### src/rtl/matrix_fetch_dma_pkg.sv
// matrix_fetch_dma_pkg
//   Shared definitions for the matrix fetch DMA and its reorder buffer:
//   bus widths, default geometry (ELEMS, SLOTS), accelerator opcodes,
//   the controller state enum and a slot-index width helper.
`timescale 1ns/1ps
package matrix_fetch_dma_pkg;

  localparam int PADDR_W    = 40;   // physical address width
  localparam int RES_DATA_W = 64;   // NoC response payload width
  localparam int DATA_W     = 64;   // element width
  localparam int ID_W       = 6;    // transaction id width
  localparam int OP_W       = 6;    // accelerator opcode width

  localparam int DEF_SLOTS  = 8;    // outstanding requests / ROB depth
  localparam int DEF_ELEMS  = 100;  // elements per 10x10 matrix

  localparam logic [OP_W-1:0] OP_FILLA = 6'd0;
  localparam logic [OP_W-1:0] OP_FILLB = 6'd1;
  localparam logic [OP_W-1:0] OP_MULT  = 6'd2;

  typedef enum logic [1:0] {
    ST_IDLE = 2'd0,
    ST_RUN  = 2'd1,
    ST_MULT = 2'd2
  } state_e;

  // Width of a slot index; a single-slot buffer still needs one bit.
  function automatic int idx_w(input int slots);
    return (slots > 1) ? $clog2(slots) : 1;
  endfunction

endpackage

### src/rtl/matrix_fetch_rob.sv
// matrix_fetch_rob
//   Reorder buffer for the fetch DMA. Slots are allocated in issue order,
//   filled by responses in any order (addressed by transaction id) and
//   read out strictly in element order.
// Ports:
//   clk, rst_n        clock, async active-low reset (clears bits and data)
//   clr               clear all valid/pending bits (new sequence)
//   alloc_en/idx      mark slot pending when its request is accepted
//   wr_en/id/data     response write; accepted only into a pending,
//                     not-yet-valid slot
//   wr_hit            response was accepted (low on a valid wr_en = drop)
//   rd_idx            slot holding the next element to emit
//   rd_pop            free the read slot (command handshake)
//   rd_valid/rd_data  read slot contents
`timescale 1ns/1ps
module matrix_fetch_rob
  import matrix_fetch_dma_pkg::*;
#(
  parameter int SLOTS = DEF_SLOTS,
  parameter int DW    = DATA_W
) (
  input  logic                       clk,
  input  logic                       rst_n,
  input  logic                       clr,
  input  logic                       alloc_en,
  input  logic [idx_w(SLOTS)-1:0]    alloc_idx,
  input  logic                       wr_en,
  input  logic [ID_W-1:0]            wr_id,
  input  logic [DW-1:0]              wr_data,
  output logic                       wr_hit,
  input  logic [idx_w(SLOTS)-1:0]    rd_idx,
  input  logic                       rd_pop,
  output logic                       rd_valid,
  output logic [DW-1:0]              rd_data
);

  localparam int IDX_W = idx_w(SLOTS);

  logic [SLOTS-1:0] valid_q, valid_d;
  logic [SLOTS-1:0] pend_q, pend_d;
  logic [DW-1:0]    data_q [SLOTS];
  logic [DW-1:0]    data_d [SLOTS];

  logic [IDX_W-1:0] wr_idx;
  logic             wr_in_range;

  // Ids beyond the buffer depth can never be pending; compare one bit
  // wider so a 64-deep buffer does not wrap the bound to zero.
  assign wr_in_range = ({1'b0, wr_id} < 7'(SLOTS));
  assign wr_idx      = wr_id[IDX_W-1:0];

  assign rd_valid = valid_q[rd_idx];
  assign rd_data  = data_q[rd_idx];

  always_comb begin
    valid_d = valid_q;
    pend_d  = pend_q;
    data_d  = data_q;
    wr_hit  = wr_en && wr_in_range && pend_q[wr_idx] && !valid_q[wr_idx];
    if (clr) begin
      valid_d = '0;
      pend_d  = '0;
    end else begin
      // Pop, allocate and fill always target different slots: the popped
      // slot is valid (so a fill to it is dropped) and allocation only
      // happens below full occupancy, which never lands on the read slot.
      if (rd_pop) begin
        valid_d[rd_idx] = 1'b0;
        pend_d[rd_idx]  = 1'b0;
      end
      if (alloc_en) begin
        pend_d[alloc_idx] = 1'b1;
      end
      if (wr_hit) begin
        valid_d[wr_idx] = 1'b1;
        data_d[wr_idx]  = wr_data;
      end
    end
  end

  always_ff @(posedge clk or negedge rst_n) begin
    if (!rst_n) begin
      valid_q <= '0;
      pend_q  <= '0;
      for (int i = 0; i < SLOTS; i++) begin
        data_q[i] <= '0;
      end
    end else begin
      valid_q <= valid_d;
      pend_q  <= pend_d;
      data_q  <= data_d;
    end
  end

endmodule

### src/rtl/matrix_fetch_dma.sv
// matrix_fetch_dma
//   Fetches matrix A then matrix B (ELEMS 64-bit elements each) from memory
//   with up to SLOTS requests in flight, reorders the responses, and feeds
//   the elements to the matrix accelerator as FILLA/FILLB commands in
//   element order, followed by a single MULT command.
// Ports:
//   clk, rst_n                    clock, async active-low reset
//   start_val/rdy, start_base_a/b start handshake and matrix base addresses
//   mem_req_val/rdy/transid/addr  element read requests
//   mem_resp_val/transid/data     read responses (always accepted)
//   cmd_val/rdy/opcode/config_data accelerator command stream
//   done                          one-cycle pulse after the MULT handshake
//   err                           sticky: an unexpected response arrived
`timescale 1ns/1ps
module matrix_fetch_dma
  import matrix_fetch_dma_pkg::*;
#(
  parameter int SLOTS = DEF_SLOTS,
  parameter int ELEMS = DEF_ELEMS
) (
  input  logic                  clk,
  input  logic                  rst_n,
  input  logic                  start_val,
  output logic                  start_rdy,
  input  logic [PADDR_W-1:0]    start_base_a,
  input  logic [PADDR_W-1:0]    start_base_b,
  input  logic                  mem_req_rdy,
  output logic                  mem_req_val,
  output logic [ID_W-1:0]       mem_req_transid,
  output logic [PADDR_W-1:0]    mem_req_addr,
  input  logic                  mem_resp_val,
  input  logic [ID_W-1:0]       mem_resp_transid,
  input  logic [RES_DATA_W-1:0] mem_resp_data,
  output logic                  cmd_val,
  input  logic                  cmd_rdy,
  output logic [OP_W-1:0]       cmd_opcode,
  output logic [DATA_W-1:0]     cmd_config_data,
  output logic                  done,
  output logic                  err
);

  localparam int TOTAL = 2 * ELEMS;
  localparam int CNT_W = $clog2(TOTAL + 1);
  localparam int IDX_W = idx_w(SLOTS);

  state_e             state_q, state_d;
  logic [CNT_W-1:0]   issue_cnt_q, issue_cnt_d;
  logic [CNT_W-1:0]   emit_cnt_q, emit_cnt_d;
  logic [PADDR_W-1:0] base_a_q, base_a_d;
  logic [PADDR_W-1:0] base_b_q, base_b_d;
  logic               done_q, done_d;
  logic               err_q, err_d;

  logic [CNT_W-1:0]   occ;
  logic               start_fire;
  logic               req_fire;
  logic               cmd_fire;
  logic               rob_clr;
  logic               rob_hit;
  logic               rob_valid;
  logic [DATA_W-1:0]  rob_data;
  logic [IDX_W-1:0]   issue_slot;
  logic [IDX_W-1:0]   emit_slot;

  assign issue_slot = issue_cnt_q[IDX_W-1:0];
  assign emit_slot  = emit_cnt_q[IDX_W-1:0];
  assign occ        = issue_cnt_q - emit_cnt_q;

  assign start_rdy  = (state_q == ST_IDLE);
  assign start_fire = start_val && start_rdy;

  assign mem_req_val     = (state_q == ST_RUN) && (int'(issue_cnt_q) < TOTAL)
                           && (int'(occ) < SLOTS);
  assign mem_req_transid = ID_W'(issue_slot);
  assign req_fire        = mem_req_val && mem_req_rdy;

  // Element address: A occupies the first ELEMS issues, B the rest.
  always_comb begin
    if (int'(issue_cnt_q) < ELEMS) begin
      mem_req_addr = base_a_q + (PADDR_W'(issue_cnt_q) << 3);
    end else begin
      mem_req_addr = base_b_q + (PADDR_W'(issue_cnt_q - CNT_W'(ELEMS)) << 3);
    end
  end

  // Command stream straight off the ROB read port, so a response filling the
  // head slot shows up as cmd_val one cycle later.
  always_comb begin
    cmd_val         = 1'b0;
    cmd_opcode      = OP_FILLA;
    cmd_config_data = '0;
    case (state_q)
      ST_RUN: begin
        cmd_val         = rob_valid;
        cmd_opcode      = (int'(emit_cnt_q) < ELEMS) ? OP_FILLA : OP_FILLB;
        cmd_config_data = rob_data;
      end
      ST_MULT: begin
        cmd_val    = 1'b1;
        cmd_opcode = OP_MULT;
      end
      default: ;
    endcase
  end

  assign cmd_fire = cmd_val && cmd_rdy;
  assign done     = done_q;
  assign err      = err_q;

  always_comb begin
    state_d     = state_q;
    issue_cnt_d = issue_cnt_q;
    emit_cnt_d  = emit_cnt_q;
    base_a_d    = base_a_q;
    base_b_d    = base_b_q;
    done_d      = 1'b0;
    err_d       = err_q;
    rob_clr     = 1'b0;
    case (state_q)
      ST_IDLE: begin
        if (start_val) begin
          state_d     = ST_RUN;
          // Elements are 8-byte aligned; drop any stray low address bits.
          base_a_d    = start_base_a & ~PADDR_W'(7);
          base_b_d    = start_base_b & ~PADDR_W'(7);
          issue_cnt_d = '0;
          emit_cnt_d  = '0;
          err_d       = 1'b0;
          rob_clr     = 1'b1;
        end
      end
      ST_RUN: begin
        if (req_fire) begin
          issue_cnt_d = issue_cnt_q + 1'b1;
        end
        if (cmd_fire) begin
          emit_cnt_d = emit_cnt_q + 1'b1;
          if (int'(emit_cnt_q) == TOTAL - 1) begin
            state_d = ST_MULT;
          end
        end
      end
      ST_MULT: begin
        if (cmd_rdy) begin
          state_d = ST_IDLE;
          done_d  = 1'b1;
        end
      end
      default: state_d = ST_IDLE;
    endcase
    // Responses seen while idle belong to a sequence cut short by reset;
    // they are dropped silently.
    if ((state_q != ST_IDLE) && mem_resp_val && !rob_hit) begin
      err_d = 1'b1;
    end
  end

  always_ff @(posedge clk or negedge rst_n) begin
    if (!rst_n) begin
      state_q     <= ST_IDLE;
      issue_cnt_q <= '0;
      emit_cnt_q  <= '0;
      base_a_q    <= '0;
      base_b_q    <= '0;
      done_q      <= 1'b0;
      err_q       <= 1'b0;
    end else begin
      state_q     <= state_d;
      issue_cnt_q <= issue_cnt_d;
      emit_cnt_q  <= emit_cnt_d;
      base_a_q    <= base_a_d;
      base_b_q    <= base_b_d;
      done_q      <= done_d;
      err_q       <= err_d;
    end
  end

  matrix_fetch_rob #(
    .SLOTS (SLOTS),
    .DW    (DATA_W)
  ) u_rob (
    .clk       (clk),
    .rst_n     (rst_n),
    .clr       (rob_clr),
    .alloc_en  (req_fire),
    .alloc_idx (issue_slot),
    .wr_en     (mem_resp_val),
    .wr_id     (mem_resp_transid),
    .wr_data   (mem_resp_data[DATA_W-1:0]),
    .wr_hit    (rob_hit),
    .rd_idx    (emit_slot),
    .rd_pop    (cmd_fire && (state_q == ST_RUN)),
    .rd_valid  (rob_valid),
    .rd_data   (rob_data)
  );

endmodule

### config.mk
export PLATFORM = ihp-sg13g2
export DESIGN_NAME = matrix_fetch_dma
export DESIGN_NICKNAME = d
export VERILOG_FILES = /design/src/rtl/matrix_fetch_dma_pkg.sv /design/src/rtl/matrix_fetch_rob.sv /design/src/rtl/matrix_fetch_dma.sv
export SDC_FILE = /design/constraint.sdc
export NUM_CORES = 1
export LEC_CHECK = 0
export BUFFER_PORTS_ARGS = -buffer_cell sg13g2_buf_1
export CAP_MARGIN = 5
export CORE_ASPECT_RATIO = 1.2
export CORE_MARGIN = 20
export CORE_UTILIZATION = 35
export CTS_BUF_LIST = sg13g2_buf_16
export DETAILED_ROUTE_END_ITERATION = 8
export HOLD_SLACK_MARGIN = 0.05
export SLEW_MARGIN = 20
export SYNTH_ARGS = -nofsm -noshare
export SYNTH_HDL_FRONTEND = slang
export SYNTH_HIERARCHICAL = 1
export SYNTH_SLANG_ARGS = --single-unit
### constraint.sdc
create_clock -name clk -period 4.3 [get_ports clk]
set_clock_uncertainty 0.2 [all_clocks]
set_input_delay 0.215 -clock clk [delete_from_list [all_inputs] [get_ports clk]]
set_output_delay 0.215 -clock clk [all_outputs]
set_load 0.01 [all_outputs]
==> results of run 1 <==
## where the power goes
| part | internal [W] | switching [W] | total, W |
|---|---|---|---|
| registers | 0.00892 | 0.000422 | 0.00934 |
| clock network | 0.00328 | 0.00173 | 0.00501 |
| logic | 0.00200 | 0.00160 | 0.00360 |
| total | 0.0142 | 0.00375 | 0.0180 |
## flip-flops by register name, summed over array words and instances, names as in the netlist
| name | count |
|---|---|
| u_rob/data_q | 512 |
| base_a_q | 37 |
| base_b_q | 37 |
| emit_cnt_q | 8 |
| issue_cnt_q | 8 |
| u_rob/pend_q | 8 |
| u_rob/valid_q | 8 |
| state_q | 2 |
| done | 1 |
| err | 1 |
## worst paths after layout
| kind | startpoint | end | slack (ns) | cells past startpoint |
|---|---|---|---|---|
| hold reg to reg | u_rob/pend_q[3]$_DFF_PN0_ | u_rob/pend_q[3]$_DFF_PN0_ | 0.11 | 2 |
| setup reg to reg | state_q[0]$_DFFE_PN0P_ | u_rob/data_q[506]$_DFFE_PN0P_ | 1.54 | 8 |
| hold / removal | u_rob/pend_q[3]$_DFF_PN0_ | u_rob/pend_q[3]$_DFF_PN0_ | 0.11 | 2 |
| min in group asynchronous | rst_n | base_a_q[35]$_DFFE_PN0P_ | 0.22 | 2 |
| setup / recovery | issue_cnt_q[0]$_DFFE_PN0P_ | mem_req_addr[36] | 1.18 | 11 |
| max in group asynchronous | rst_n | u_rob/data_q[140]$_DFFE_PN0P_ | 2.63 | 6 |
## metrics by stage
step / std cells / total power [W] / worst slack, ns
floorplan: 2405 / 0.01205 / 2.218
global placement: 2709 / 0.01287 / 1.359
detailed placement: 2709 / 0.01290 / 1.345
CTS: 2950 / 0.01800 / 1.152
global route: 2951 / 0.01855 / 0.8515
finish: 2951 / 0.01796 / 1.182
## layout by cell type (no fill, tap or decap), types with 59 or more instances in the layout
cell and count:
dlygate4sd3_1 142, buf_1 561, o21ai_1 68, buf_16 97, dfrbpq_1 622, mux4_1 132, and2_1 89, mux2_1 658
xnor2_1 59, nand2_1 85
## area by class of cell
| cell class | count | area (µm²) | share of cell area |
|---|---|---|---|
| tie cells | 10 | 72.58 | 0.001107 |
| flip-flops and latches | 622 | 30470 | 0.4649 |
| inverters | 37 | 205.0 | 0.003128 |
| repair buffers | 713 | 6481 | 0.09888 |
| clock buffers | 97 | 4400 | 0.06713 |
| diodes | 1 | 5.443 | 0.00008304 |
| multi-input cells | 1469 | 23900 | 0.3646 |
| clock inverters | 2 | 10.89 | 0.0001661 |
## cells by family (layout without fill, tap and decap cells)
kind of cell              after synthesis  after routing
AOI/OAI and AO/OA                     142            142
xor gates and xnor gates               86             86
buffers and inverters                 304            849
DFF                                   622            622
muxes                                 790            790
other                                   1             11
and+or+nand+nor                       451            451
## worst reg2reg max path: stages (launching register included)
cell and delay, ns:
dfrbpq_1 0.19, nor2_1 0.08, nand2_1 0.17, inv_1 0.09, or4_1 0.33, nor4_2 0.73, buf_2 0.33, buf_1 0.30
mux2_1 0.23
## metal layers
metal | up-vias | wire (µm) | track usage
Metal1 | 10290 | - | -
Metal2 | 9343 | 59530 | 0.1745
Metal3 | 212 | 53880 | 0.1259
Metal4 | 6 | 1148 | 0.0001887
Metal5 | - | 43 | 0
==> impl_metrics.yaml, run 1 <==
synthesis:
  ys_ff_latch: 622
  synth.largest_area_cell: "dfrbpq_1"
  syn_inst: 2396
  synth_common_cells: "658 x mux2_1, 622 x dfrbpq_1, 160 x buf_1"
  yosysSeqAreaShare: 0.5286
  synth_top_area_share: 0.5286
  synth_compound_area_frac: 0.02514
  ys_top_cells_by_area: "dfrbpq_1 53%, mux2_1 21%, mux4_1 8.7%, buf_8 2.3%, buf_1 2.0%"
  synthMuxAreaShare: 0.2944
  synth_warnings: 4
  ys_types: 39
  synth_most_common_cell: "mux2_1"
  synth_ff_type: "dfrbpq_1"
  synth_comb_area_leader: "multiplexers"
  synth_xor_area_frac: 0.02166
  post_synth_instance_area_um2: 57640
  syn_area_per_cell_um2: 24.06
  synthSimpleGateAreaFrac: 0.07343
global_routing:
  grt_max_degree: 17
  grt_use_total: 0.07404
  first_global_vias: 21910
  antenna_found_initial: 4
  grt_pass1_wl_um: 170800
  grt-ovfl-total: 0
drt:
  dr_total_vias: 19850
  wl_um: 114600
  dr.pass1.iters: 4
  drt-initial-drc-count: 792
  drc_errors: 0
  routedWlPerCell_um: 38.83
  ant_nets: 0
  viasPerCell: 6.728
floorplan:
  num_rows: 116
  tap_cells: 0
  core_um2: 162300
  die_h_um: 484.6
  io-pin-count: 277
  dieWidth_um: 410.5
  dieArea_um2: 198900
  initial_core_util: 0.3552
sta:
  rsz0062_at_grt: "false"
  fin_setup_tns_ns: 0
  maxSlewViolCount: 0
  fanout_violations: 1
  fin_crit_sh: 0.7250
  setup_viol: 0
  fin_crit_ns: 3.118
  slew_headroom: 0.6575
  holdWs_ns: 0.1089
  worstMarginPinSlew_ns: 0.8587
  max_freq_mhz: 320.8
  final_hold_viol_count: 0
power_and_ir_drop:
  leakage_nw: 6522
  power.density_nw_per_um2: 274.0
  vdd_drop_max_uv: 5819
place:
  gp_congestion: 0.5715
  dpl_cell_area_um2: 58810
  io_buffers: 260
  hpwl_um: 85040
clocking:
  cts_setup_buffers: 0
  cts_max_level: 4
  cts_resized: 0
  clock-sinks: 622
  clockBufferDepth: 3
  hold_buffers: 142
  cts_tree: "built"
  clkLatencyLatePin_ns: 0.33
  cts_root_buf: "buf_16"
  clk_pin_slew_ns: 0.02
  cts_inserted_buffers: 95
setup_path:
  worst_setup_path_end_kind: "output pin"
  cp_top_family: "compound AO/OA/AOI/OAI gates"
  worstPathRequired_ns: 3.88
  path_cells: "buf_1 -> a21oi_1 -> o21ai_1 -> a21oi_2 -> a221oi_1 -> nor2_1 -> o21ai_1 -> nand4_1 -> mux2_1 -> o21ai_1 -> buf_1"
  criticalPathCategory: "reg2out"
  crit_top_cell: "o21ai_1"
  cp_num_buf_inv: 2
  cp.arrival_ns: 2.70
  crit_slowest_cell: "o21ai_1"
  worstPathMaxFanout: 8
  cpPeakStageDelay_ns: 0.44
  worstSetupStartpointType: "flip-flop"
worst_hold_path:
  hp-class: "reg2reg"
cells_and_area:
  nets: 3104
  final_area_um2: 65550
  syn_to_final_growth_pct: 13.71
  drive_above_1_share: 0.04508
  post-route-util: 0.4039
  nFillCells: 9333
run_status:
  violations: "fanout limit"
  run_status: "finished, violations left"
run:
  drv_cap: 0
(Power assumes the default switching activity.)
==> run 2, diff against run 1 <==
Clock period 4.3 ns to 3.1 ns, I/O delays scaled along.
==> run 2 against run 1 <==
Compared with the run above:
- the flow still finishes with violations (fanout limit)
- first-iteration DRC count is 3.9% lower
- sequential share of layout area is 0.40 points lower
- utilization is 0.35 points higher
- die area stayed put
- critical path type unchanged
==> impl_metrics.yaml, run 2 (synthesis results as in run 1) <==
run_status:
  violations: "fanout limit"
  run_status: "finished, violations left"
power_and_ir_drop:
  seq_power_share: 0.520
  p_sw_frac: 0.2089
  leakage_nw: 6498
  power.density_nw_per_um2: 376.9
  combPwrFrac: 0.200
  vdd_drop_max_uv: 4495
  p_int_w: 0.01971
  p_sw_w: 0.005205
  p_clk_frac: 0.279
sta:
  slew_headroom: 0.8115
  setup_viol: 0
  final_hold_viol_count: 0
  worstMarginPinSlew_ns: 0.4727
  fin_setup_tns_ns: 0
  fin_crit_ns: 2.796
  rsz0062_at_grt: "false"
  max_freq_mhz: 357.6
  fanout_violations: 1
  fin_crit_sh: 0.9020
  maxSlewViolCount: 0
place:
  hpwl_um: 85540
  dp_cells: 2738
  gp_congestion: 0.5718
  io_buffers: 260
drt:
  viasPerCell: 6.720
  drt-initial-drc-count: 761
  dr_total_vias: 20060
  routedWlPerCell_um: 38.90
  ant_nets: 0
  dr.pass1.iters: 5
  wl_um: 116100
  drc_errors: 0
setup_path:
  crit_top_cell: "a221oi_1"
  cp.arrival_ns: 2.44
  reg2reg_depth: 8
  cpPeakStageDelay_ns: 0.26
  reg2reg_from: "state_q[0]$_DFFE_PN0P_"
  crit_end: "mem_req_addr[21]"
  crit_slowest_cell: "or4_1"
  r2r_slack_ns: 0.58
  path_cells: "buf_2 -> a21o_1 -> a221oi_1 -> or4_1 -> a221oi_1 -> or3_2 -> nand2_2 -> buf_1 -> nor3_1 -> nor3_1 -> a221oi_1 -> buf_1"
  worst_setup_path_end_kind: "output pin"
  worstSetupStartpointType: "flip-flop"
  worstPathMaxFanout: 8
  worstPathRequired_ns: 2.74
  criticalPathCategory: "reg2out"
  crit_path_start: "issue_cnt_q[0]$_DFFE_PN0P_"
  r2r_end: "u_rob/data_q[162]$_DFFE_PN0P_"
cells_and_area:
  reg.largest.list: "u_rob/data_q x512, base_a_q x37, base_b_q x37"
  drive_above_1_share: 0.05963
  layout_commonest_cell: "mux2_1"
  num_antenna_cells: 0
  nets: 3140
  largest_reg_flops: 512
  final_cell_mix: "658 x mux2_1, 622 x dfrbpq_1, 551 x buf_1, 145 x dlygate4sd3_1, 132 x mux4_1"
  multi_input_area_um2: 23900
  nFillCells: 9311
  instances_no_fill: 2985
  syn_to_final_growth_pct: 14.70
  regMostFlops: "u_rob/data_q"
  seq_area_um2: 30470
global_routing:
  grt_max_degree: 17
  grt_use_total: 0.07497
  grt-ovfl-total: 0
  grt_pass1_wl_um: 172400
  first_global_vias: 21950
  antenna_found_initial: 2
run:
  drv_cap: 0
floorplan:
  num_rows: 116
  tap_cells: 0
  dieWidth_um: 410.5
  io-pin-count: 277
  dieArea_um2: 198900
  initial_core_util: 0.3552
  die_h_um: 484.6
  core_um2: 162300
worst_hold_path:
  hp-class: "reg2reg"
clocking:
  cts_inserted_buffers: 95
  clockBufferDepth: 3
  clk_pin_slew_ns: 0.03
  cts_root_buf: "buf_16"
  clock-sinks: 622
  cts_max_level: 4
  clkLatencyLatePin_ns: 0.35
  cts_tree: "built"
## run 2: how the worst min path moves through the flow
stage	slack, ns	cells past startpoint	from	endpoint
after floorplan	0.04	1	cmd_rdy	state_q[1]$_DFFE_PN0P_
after global placement	0.09	2	err$_DFFE_PN0P_	err$_DFFE_PN0P_
after detailed placement	0.10	2	u_rob/pend_q[7]$_DFF_PN0_	u_rob/pend_q[7]$_DFF_PN0_
after CTS	0.07	4	mem_resp_transid[2]	u_rob/data_q[119]$_DFFE_PN0P_
after global routing	0.05	4	start_base_a[35]	base_a_q[35]$_DFFE_PN0P_
final	0.11	2	u_rob/pend_q[7]$_DFF_PN0_	u_rob/pend_q[7]$_DFF_PN0_
## run 2: critical path, delay by kind of cell, from the launching register on
| family | cells | cell delay (ns) |
|---|---|---|
| and+or+nand+nor | 5 | 0.81 |
| AOI/OAI and AO/OA | 4 | 0.55 |
| DFF | 1 | 0.25 |
| buffers and inverters | 3 | 0.50 |
## run 2: power by group through the flow
stage | Clock (W) | Combinational, W | Sequential, W
global placement | 0 | 0.00482 | 0.0130
detailed placement | 0 | 0.00486 | 0.0130
floorplan | 0 | 0.00394 | 0.0128
global route | 0.00734 | 0.00538 | 0.0131
finish | 0.00696 | 0.00499 | 0.0130
CTS | 0.00703 | 0.00499 | 0.0130
## run 2: routing by layer
layer   part of all wire  global-route usage  vias up  wire length, µm
Metal1                 -                   -    10370                -
Metal2              0.52              0.1789     9426            60310
Metal3              0.47              0.1258      258            54230
Metal4             0.013           0.0001468        4             1552
Metal5           0.00024                   0        -               28
## run 2: through the flow
stage	util	area [µm²]	power, W	setup WS [ns]	hold slack, ns
finish	0.4074	66110	0.02492	0.3037	0.1058
global route	0.4074	66110	0.02579	0.03993	0.05090
CTS	0.4070	66040	0.02499	0.1496	0.06568
detailed placement	0.3653	59280	0.01790	0.5397	0.1037
global placement	0.3653	59280	0.01785	0.5458	0.09088
floorplan	-	57710	0.01671	1.018	0.03615
## run 2: area by class of cell
cell class,count,area share
Sequential cell,622,0.4609
Multi-Input combinational cell,1469,0.3615
Timing Repair Buffer,749,0.1068
Clock buffer,97,0.06655
Inverter,37,0.003101
Tie cell,10,0.001098
Clock inverter,1,0.0001098
## run 2: repair_timing
action | 4_1_cts | 5_1_grt
endpoints found under the setup margin | 0 | 11
setup buffers | 0 | 4
hold buffers | 144 | 1
endpoints found under the hold margin | 600 | 1
resized for setup | 0 | 2
